<file path="src/rtl/mips_bus_arbiter.sv">
// rtl/mips_bus_arbiter.sv - two-master round-robin arbiter with per-transfer lock and slave watchdog
module mips_bus_arbiter #(
    parameter int TIMEOUT_CYCLES = 1024,
    parameter int TCW            = 11
) (
    input  logic        clk,
    input  logic        reset,
    input  logic [31:0] m0_address,
    input  logic        m0_read,
    input  logic        m0_write,
    input  logic [31:0] m0_writedata,
    input  logic [3:0]  m0_byteenable,
    output logic        m0_waitrequest,
    output logic [31:0] m0_readdata,
    input  logic [31:0] m1_address,
    input  logic        m1_read,
    input  logic        m1_write,
    input  logic [31:0] m1_writedata,
    input  logic [3:0]  m1_byteenable,
    output logic        m1_waitrequest,
    output logic [31:0] m1_readdata,
    output logic [31:0] s_address,
    output logic        s_read,
    output logic        s_write,
    output logic [31:0] s_writedata,
    output logic [3:0]  s_byteenable,
    input  logic        s_waitrequest,
    input  logic [31:0] s_readdata,
    output logic [1:0]  grant,
    output logic        timeout_err
);

    typedef enum logic [1:0] {
        IDLE   = 2'd0,
        GRANT0 = 2'd1,
        GRANT1 = 2'd2
    } state_t;

    localparam logic [TCW-1:0] TLIM = TCW'(TIMEOUT_CYCLES);

    state_t         state;
    logic           last_owner;
    logic [TCW-1:0] tcnt;
    logic           req0;
    logic           req1;

    assign req0 = m0_read | m0_write;
    assign req1 = m1_read | m1_write;

    // Arbitration, transfer locking and watchdog; grant is registered alongside the state
    always_ff @(posedge clk or posedge reset) begin
        if (reset) begin
            state       <= IDLE;
            grant       <= 2'b00;
            last_owner  <= 1'b1;
            tcnt        <= '0;
            timeout_err <= 1'b0;
        end else begin
            case (state)
                IDLE: begin
                    tcnt <= '0;
                    // On a tie the master that did not finish last wins
                    if (req0 && (!req1 || last_owner)) begin
                        state <= GRANT0;
                        grant <= 2'b01;
                    end else if (req1) begin
                        state <= GRANT1;
                        grant <= 2'b10;
                    end
                end
                GRANT0: begin
                    if (!req0) begin
                        state <= IDLE;
                        grant <= 2'b00;
                        tcnt  <= '0;
                    end else if (!s_waitrequest) begin
                        last_owner <= 1'b0;
                        tcnt       <= '0;
                        // The finisher's own request is ignored so it cannot monopolise the bus
                        if (req1) begin
                            state <= GRANT1;
                            grant <= 2'b10;
                        end else begin
                            state <= IDLE;
                            grant <= 2'b00;
                        end
                    end else begin
                        if (tcnt != TLIM) tcnt <= tcnt + 1'b1;
                        if (tcnt >= TLIM - 1'b1) timeout_err <= 1'b1;
                    end
                end
                GRANT1: begin
                    if (!req1) begin
                        state <= IDLE;
                        grant <= 2'b00;
                        tcnt  <= '0;
                    end else if (!s_waitrequest) begin
                        last_owner <= 1'b1;
                        tcnt       <= '0;
                        if (req0) begin
                            state <= GRANT0;
                            grant <= 2'b01;
                        end else begin
                            state <= IDLE;
                            grant <= 2'b00;
                        end
                    end else begin
                        if (tcnt != TLIM) tcnt <= tcnt + 1'b1;
                        if (tcnt >= TLIM - 1'b1) timeout_err <= 1'b1;
                    end
                end
                default: begin
                    state <= IDLE;
                    grant <= 2'b00;
                end
            endcase
        end
    end

    // Slave-side mux driven only by the registered owner, so waitrequest never feeds back into requests
    always_comb begin
        s_address      = '0;
        s_read         = 1'b0;
        s_write        = 1'b0;
        s_writedata    = '0;
        s_byteenable   = '0;
        m0_waitrequest = 1'b1;
        m1_waitrequest = 1'b1;
        case (state)
            GRANT0: begin
                s_address      = m0_address;
                s_read         = m0_read & ~m0_write;
                s_write        = m0_write;
                s_writedata    = m0_writedata;
                s_byteenable   = m0_byteenable;
                m0_waitrequest = s_waitrequest;
            end
            GRANT1: begin
                s_address      = m1_address;
                s_read         = m1_read & ~m1_write;
                s_write        = m1_write;
                s_writedata    = m1_writedata;
                s_byteenable   = m1_byteenable;
                m1_waitrequest = s_waitrequest;
            end
            default: begin
                s_address = '0;
            end
        endcase
    end

    assign m0_readdata = s_readdata;
    assign m1_readdata = s_readdata;

endmodule

</file>
<file path="config.mk">
export PLATFORM = asap7
export DESIGN_NAME = mips_bus_arbiter
export DESIGN_NICKNAME = d
export VERILOG_FILES = /design/src/rtl/mips_bus_arbiter.sv
export SDC_FILE = /design/constraint.sdc
export NUM_CORES = 1
export LEC_CHECK = 0
export ABC_CLOCK_PERIOD_IN_PS = 417
export BUFFER_PORTS_ARGS = -buffer_cell BUFx3_ASAP7_75t_R
export CORE_ASPECT_RATIO = 1.75
export CORE_UTILIZATION = 36
export CORNER = TC
export DETAILED_ROUTE_END_ITERATION = 10
export PLACE_DENSITY_LB_ADDON = 0.08
export RECOVER_POWER = 50
export REMOVE_ABC_BUFFERS = 1
export SETUP_SLACK_MARGIN = 5.0
export SLEW_MARGIN = 10
export SYNTH_ARGS = -nofsm -noshare
export SYNTH_HDL_FRONTEND = slang
export SYNTH_SLANG_ARGS = --single-unit
</file>
<file path="constraint.sdc">
# times in ps, capacitances in fF
create_clock -name clk -period 417 [get_ports clk]
set_clock_uncertainty 5 [all_clocks]
set_input_delay 41.7 -clock clk [delete_from_list [all_inputs] [get_ports clk]]
set_output_delay 41.7 -clock clk [all_outputs]
set_load 5 [all_outputs]
</file>
==> results.cfg, run 1 <==
[global_routing]
grt_use_total_pct = 13.4
grt_pass1_vias = 3092
grt_use_m3_pct = 18.4
gr-max-usage-layer = M2
grt_pass1_wl_mm = 1.87
use_m2_pct = 19.9
use_m4_pct = 19.1
grt_max_degree = 71
gr-total-overflow = 0

[pwr]
p_leak_uw = 0.0398
powerDensity_nw_per_um2 = 13500
ir_drop_mv = 3.62

[final_layout]
multi_input_area_um2 = 15.8
drive_gt1_share_pct = 63.4
n_fill_cell = 432
register_area_um2 = 5.69
fin_util_pct = 59.8
area_delta_synth_final_pct = 59.8
antennaDiodeCount = 0
nets = 572

[detailed_routing]
wl_m4_um = 381
wl_m3_um = 430
drc_errors = 0
m2_length_um = 334
via_per_inst = 6.65
drt_iter0_drc = 30
dr_total_vias = 3191
wl_mm = 1.37
ant_nets = 0
wl_per_cell_um = 2.85
first_pass_iters = 3

[floorplanning]
core_um2 = 74.7
die_h_um = 13.7
start_util_pct = 37.4
die_area_um2 = 118
pin_count = 314
rows = 42
die_w_um = 8.66

[timing]
tightest_slew_ps = 136
hold_violations = 0
timing.final.crit_share_pct = 92.1
setup_viol = 0
fin_tns_setup_ps = 0
fmax_ghz = 2.60
fin_ws_ps = 33.0
fin_crit_ps = 384
finalMaxSlewViolations = 0
rsz0062_at_grt = false
slew_headroom_pct = 57.6

[worst_setup_path]
reg2reg_to = tcnt[7]
rr_worst_depth = 4
arrival_ps = 337
worstPathMaxFanout = 58
crit_type = reg2out
worst_setup_path_start_kind = register
ff2ff_setup_slack_ps = 122
worstPathRequired_ps = 370
reg2reg_from = state[0]
end_kind = primary output

[clock_tree]
clock_tree.root_cell = BUFx4
clk_latency_ps = 50
cts_tree = done
clock_sinks = 15
hold_buffers = 0
htree_levels = 1
clockBufferDepth = 2
path_clk_slew_ps = 19
cts-buffers-inserted = 3

[synthesis]
syn_area_per_cell_um2 = 0.117
synth.yosys.warnings = 1
synth_seq_cells = 15
ys_seq_area_share_pct = 20.3
synth.distinct_cells = 29
synth_top_area_cell = AO22x1
syn-cell-area_um2 = 28.0
synth_area_leaders = AO22x1 (32%), BUFx2 (21%), DFFASRHQNx1 (20%), OR2x2 (2.2%), OA211x2 (2.1%)
synth_cells = 240
synth_top_area_share_pct = 32.4

[hold_path]
worst_hold_path.num_cells = 3
min_to = last_owner
min_from = s_waitrequest
min_path_type = in2reg

[placement]
io_buffers = 217
gp_congestion = 0.601
place_ws_ps = 73.2
place_hpwl_mm = 1.22

[flow_run]
cap_viol_max_count = 0

[outcome]
status = finished, final reports clean
per-layer routing:
metal  share of wire [%]  vias to the layer above
M7                  0.73                        -
M6                   2.9                       16
M5                    12                       39
M4                    28                      183
M3                    31                      376
M2                    24                     1449
M1                     -                     1128
worst max-delay path, cell delays in order, from the launching register on:
cell and delay (ps):
DFFASRHQNx1 56, BUFx2 35, INVx1 34, AND2x2 43, BUFx6f 36, AO22x1 40
BUFx3 25
registers in the layout, indices dropped and copies added, names as in the netlist:
register / flops
tcnt: 11
last_owner: 1
timeout_err: 1
state: 2
timing repair:
item	in CTS	in global routing
endpoints found under the setup margin	0	2
endpoints found under the hold margin	0	0
resized for setup	0	1
setup buffers	0	0
logic make-up (layout without fill, tap and decap cells):
logic type             after synthesis  after routing  share of synthesized area, %
buffers and inverters               93            235                          23.1
AND/OR/NAND/NOR                     34             34                          12.0
flip-flops                          15             15                          20.3
XOR/XNOR                             5              5                          2.87
other                                1             15                         0.156
AO/OA/AOI/OAI                       92             92                          41.5
final cells by class:
type                    count  area share, %
tie cells                  15           1.47
well taps                  84           5.48
clock buffers               4          0.848
repair buffers            219           42.9
multi-input cells         131           35.4
inverters                  12           1.17
flip-flops and latches     15           12.7
worst max-delay path by stage:
stage | startpoint | to | slack, ps
after floorplan | state[0] | s_read | 95
after global placement | state[0] | s_read | 76
after detailed placement | state[0] | s_read | 73
after CTS | state[0] | s_read | 16
after global routing | state[1] | s_writedata[20] | 29
final | state[1] | s_writedata[14] | 33
cell usage in the layout, fill, tap and decap left out, drive strengths merged:
master     count
INV           12
OAI21          3
NAND3          1
AND3           1
OR2            7
OR5            1
TIEHI         15
OR3            5
AO33           1
AOI221         1
NOR2           3
AO22          69
OA21           5
OA211          5
XNOR2          2
OR4            6
AO21           6
AND2           2
DFFASRHQN     15
NAND2          2
AOI21          2
AND5           1
BUF          223
AND4           5
XOR2           3
synthesized netlist by cell type:
library cell	instances
AND2x2	2
AND3x1	1
AND4x1	5
AND5x1	1
AO21x1	6
AO22x1	69
AO33x2	1
AOI21x1	2
AOI221x1	1
BUFx2	80
BUFx3	1
DFFASRHQNx1	15
INVx1	10
INVx2	2
NAND2x1	2
NAND3x1	1
NOR2x1	2
NOR2x2	1
OA211x2	5
OA21x2	5
OAI21x1	3
OR2x2	7
OR3x1	5
OR4x1	4
OR4x2	2
OR5x1	1
TIEHIx1	1
XNOR2x2	2
XOR2x2	3
where the power goes:
part,switching (µW),internal [µW],leakage (µW)
Clock,13.5,15.3,0.000426
Combinational,309,219,0.0372
Sequential,10.1,37.9,0.00223
through the flow:
stage / power (µW) / instances / hold slack, ps / cell area [µm²]
floorplan: 366 / 173 / 46.7 / 22.7
global placement: 580 / 476 / 58.6 / 44.3
detailed placement: 581 / 476 / 59.6 / 44.3
CTS: 610 / 480 / 14.1 / 44.7
global route: 626 / 480 / 15.4 / 44.7
finish: 605 / 480 / 15.1 / 44.7
Note: power is estimated with default switching activity, not from simulation.
==> run 2: changes to the inputs <==
--- a/config.mk
+++ b/config.mk
@@ -11,6 +11,7 @@
 export CORE_UTILIZATION = 36
 export CORNER = TC
 export DETAILED_ROUTE_END_ITERATION = 10
+export MAX_ROUTING_LAYER = M5
 export PLACE_DENSITY_LB_ADDON = 0.08
 export RECOVER_POWER = 50
 export REMOVE_ABC_BUFFERS = 1
==> results.cfg, run 2 (synthesis gave the netlist of run 1 again) <==
[clock_tree]
clock_sinks = 15
htree_levels = 1
postCtsSetupRepairBufs = 0
clock_tree.root_cell = BUFx4
cts-buffers-inserted = 3
cts_tree = done
path_clk_slew_ps = 19
clockBufferDepth = 2
clk_latency_ps = 50

[timing]
fin_crit_ps = 381
tightest_slew_ps = 135
hold_violations = 0
finalMaxSlewViolations = 0
fin_tns_setup_ps = 0
rsz0062_at_grt = false
fmax_ghz = 2.62
slew_headroom_pct = 57.8
setup_viol = 0
timing.final.crit_share_pct = 91.5
hold_slack_ps = 15.0

[final_layout]
nets = 572
fin_util_pct = 59.8
layout_commonest_cell = BUFx3
drive_gt1_share_pct = 63.4
largestRegisters = tcnt (11), state (2)
antennaDiodeCount = 0
area_delta_synth_final_pct = 59.8
largest_reg_flops = 11
mostFrequentLayoutCells = BUFx3 (215), AO22x1 (69), DFFASRHQNx1 (15), TIEHIx1 (15), INVx1 (12)
regMostFlops = tcnt

[outcome]
status = finished, final reports clean

[floorplanning]
die_area_um2 = 118
die_w_um = 8.66
pin_count = 314
die_h_um = 13.7
start_util_pct = 37.4
core_um2 = 74.7
rows = 42

[flow_run]
cap_viol_max_count = 0

[pwr]
combPwrFrac_pct = 87.3
p_int_uw = 272
p_switching_uw = 335
swShare_pct = 55.2
power.total_uw = 607
ir_drop_mv = 3.38
p_leak_uw = 0.0398
powerDensity_nw_per_um2 = 13600
clkPwrFrac_pct = 4.7
pwr-share-seq_pct = 7.9

[detailed_routing]
via_per_inst = 6.64
drt_iter0_drc = 93
drc_errors = 0
wl_mm = 1.37
first_pass_iters = 3
dr_total_vias = 3187
wl_per_cell_um = 2.86
ant_nets = 0

[worst_setup_path]
arrival_ps = 335
worstPathRequired_ps = 370
end_kind = primary output
worst_setup_path_start_kind = register
worstPathMaxFanout = 58
crit_type = reg2out

[placement]
gp_congestion = 0.690
io_buffers = 217
place_hpwl_mm = 1.22

[global_routing]
gr-total-overflow = 0
grt_pass1_wl_mm = 1.90
grt_use_total_pct = 17.6
grt_pass1_vias = 3224
grt_max_degree = 71

[hold_path]
min_path_type = in2reg
run 2: power groups by stage:
| stage | Sequential (µW) | Clock (µW) | Combinational (µW) |
|---|---|---|---|
| floorplan | 51.5 | 0 | 315 |
| global placement | 49.0 | 0 | 531 |
| detailed placement | 49.5 | 0 | 531 |
| CTS | 48.6 | 29.0 | 532 |
| global route | 48.8 | 30.2 | 549 |
| finish | 48.2 | 28.7 | 530 |
run 2: path summary, 6_finish.rpt:
path | from | end | slack (ps) | cells after the start
max | state[1] | s_writedata[30] | 36 | 6
min | s_waitrequest | last_owner | 15 | 3
max reg2reg | state[0] | tcnt[7] | 123 | 4
min reg2reg | last_owner | last_owner | 59 | 1
max in group asynchronous | reset | last_owner | 329 | 2
min in group asynchronous | reset | tcnt[0] | 16 | 2
run 2: area by class of cell:
cell class / instances / area [µm²]
Fill cell: 412 / 30.0
Timing Repair Buffer: 219 / 19.2
Multi-Input combinational cell: 131 / 15.8
Sequential cell: 15 / 5.69
Tap cell: 84 / 2.45
Tie cell: 15 / 0.656
Inverter: 12 / 0.525
Clock buffer: 4 / 0.379
run 2: per-layer routing:
layer / track usage (%) / routed length, µm / share of wire [%] / vias up
M7: - / 0 / 0 / -
M6: - / 0 / 0 / 0
M5: 8.90 / 180 / 13 / 0
M4: 16.8 / 358 / 26 / 197
M3: 19.0 / 444 / 32 / 399
M2: 24.1 / 389 / 28 / 1463
M1: - / - / - / 1128
run 2: repair_timing:
action	in CTS	in global routing
hold buffers	0	0
gates resized for setup	0	1
hold endpoints to repair	0	0
endpoints found under the setup margin	0	15
run 2: per-stage QoR:
step | setup WS, ps | cell area (µm²) | cells
floorplan | 95.4 | 22.7 | 173
global placement | 75.1 | 44.3 | 476
detailed placement | 72.8 | 44.3 | 476
CTS | 16.3 | 44.7 | 480
global route | 26.8 | 44.7 | 480
finish | 35.6 | 44.7 | 480
run 2: critical path, stage by stage, from the launching register on:
cell,delay (ps)
DFFASRHQNx1,56
BUFx2,36
INVx1,33
AND2x2,42
BUFx6f,37
AO22x1,38
BUFx3,25
==> run 3: changes to the inputs <==
--- a/config.mk
+++ b/config.mk
@@ -14,9 +14,7 @@
 export MAX_ROUTING_LAYER = M5
 export PLACE_DENSITY_LB_ADDON = 0.08
 export RECOVER_POWER = 50
-export REMOVE_ABC_BUFFERS = 1
 export SETUP_SLACK_MARGIN = 5.0
-export SLEW_MARGIN = 10
 export SYNTH_ARGS = -nofsm -noshare
 export SYNTH_HDL_FRONTEND = slang
 export SYNTH_SLANG_ARGS = --single-unit
==> results.cfg, run 3 (synthesis gave the netlist of run 1 again) <==
[outcome]
status = finished, final reports clean

[detailed_routing]
wl_per_cell_um = 2.59
wl_m4_um = 284
wl_m3_um = 397
drc_errors = 0
via_per_inst = 6.89
first_pass_iters = 3
dr_total_vias = 3312
ant_nets = 0
drt_iter0_drc = 37
wl_mm = 1.25
m2_length_um = 415

[floorplanning]
start_util_pct = 37.4
die_w_um = 8.66
rows = 42
die_area_um2 = 118
pin_count = 314
die_h_um = 13.7
core_um2 = 74.7

[global_routing]
grt_pass1_vias = 2991
grt_use_total_pct = 15.7
grt_pass1_wl_mm = 1.76
gr-total-overflow = 0
grt_max_degree = 44

[worst_setup_path]
cp-endpoint = s_writedata[27]
arrival_ps = 349
reg2reg_to = tcnt[7]
ff2ff_setup_slack_ps = 117
crit_type = reg2out
rr_worst_depth = 4
worstPathMaxFanout = 38
end_kind = primary output
worstPathRequired_ps = 370
worst_setup_path_start_kind = register
reg2reg_from = state[0]
setup.worst_path.start = state[0]

[timing]
timing.final.crit_share_pct = 94.9
slew_headroom_pct = 57.4
fmax_ghz = 2.53
fin_ws_ps = 21.2
fin_crit_ps = 396
finalMaxSlewViolations = 0
hold_violations = 0
setup_viol = 0
fin_tns_setup_ps = 0
rsz0062_at_grt = false
tightest_slew_ps = 136
hold_slack_ps = 11.1

[clock_tree]
cts-buffers-inserted = 3
post_cts_resized = 0
cts_tree = done
hold_buffers = 0
path_clk_slew_ps = 21
postCtsSetupRepairBufs = 0
htree_levels = 1
clk_latency_ps = 51
clock_sinks = 15
clockBufferDepth = 2
clock_tree.root_cell = BUFx4

[pwr]
powerDensity_nw_per_um2 = 13600
ir_drop_mv = 4.34
p_leak_uw = 0.0401
power.total_uw = 611

[final_layout]
layout_commonest_cell = BUFx3
n_fill_cell = 444
regMostFlops = tcnt
largestRegisters = tcnt (11), state (2)
area_delta_synth_final_pct = 60.3
antennaDiodeCount = 0
register_area_um2 = 5.69
mostFrequentLayoutCells = BUFx3 (216), AO22x1 (69), DFFASRHQNx1 (15), TIEHIx1 (15), INVx1 (10)
largest_reg_flops = 11
multi_input_area_um2 = 15.8
nets = 573
drive_gt1_share_pct = 64.0

[placement]
place_hpwl_mm = 1.06
gp_congestion = 0.643
io_buffers = 217
place_ws_ps = 86.2

[hold_path]
min_path_type = in2reg

[flow_run]
cap_viol_max_count = 0
-- run 3: critical path, stage by stage (launching register included) --
cell         delay (ps)
DFFASRHQNx1          96
INVx2                28
AND2x2               63
BUFx6f               46
AO22x1               29
BUFx3                25
-- run 3: where the power goes --
| group | switching, µW | internal, µW | leakage (µW) |
|---|---|---|---|
| clock network | 16.0 | 14.2 | 0.000460 |
| registers | 10.6 | 37.8 | 0.00223 |
| logic | 311 | 221 | 0.0374 |
| total | 338 | 273 | 0.0401 |
-- run 3: routing by layer --
| layer | GRT usage, % | share of wire (%) |
|---|---|---|
| M7 | - | 0 |
| M6 | - | 0 |
| M5 | 7.26 | 12 |
| M4 | 11.7 | 23 |
| M3 | 16.7 | 32 |
| M2 | 25.3 | 33 |
-- run 3: through the flow --
stage               util [%]  cell area, µm²  instances
global route            60.0            44.8        481
global placement        59.5            44.5        477
CTS                     60.1            44.9        481
floorplan                  -            28.6        254
finish                  60.0            44.8        481
detailed placement      59.5            44.5        477
-- run 3: area by class of cell --
class                      count  share of cell area, %
clock buffer                   3                  0.683
inverter                      12                   1.24
multi-input combinational    131                   35.2
tie                           15                   1.46
timing repair buffer         220                   43.1
tap                           84                   5.46
clock inverter                 1                  0.195
sequential                    15                   12.7
-- run 3: how the worst min path moves through the flow --
stage	start	endpoint	slack (ps)	cells after the start
6_report	s_waitrequest	last_owner	11	3
5_1_grt	s_waitrequest	last_owner	12	3
4_1_cts	s_waitrequest	last_owner	11	3
3_5_place_dp	last_owner	last_owner	57	1
3_3_place_gp	last_owner	last_owner	56	1
2_1_floorplan	reset	state[0]	47	1
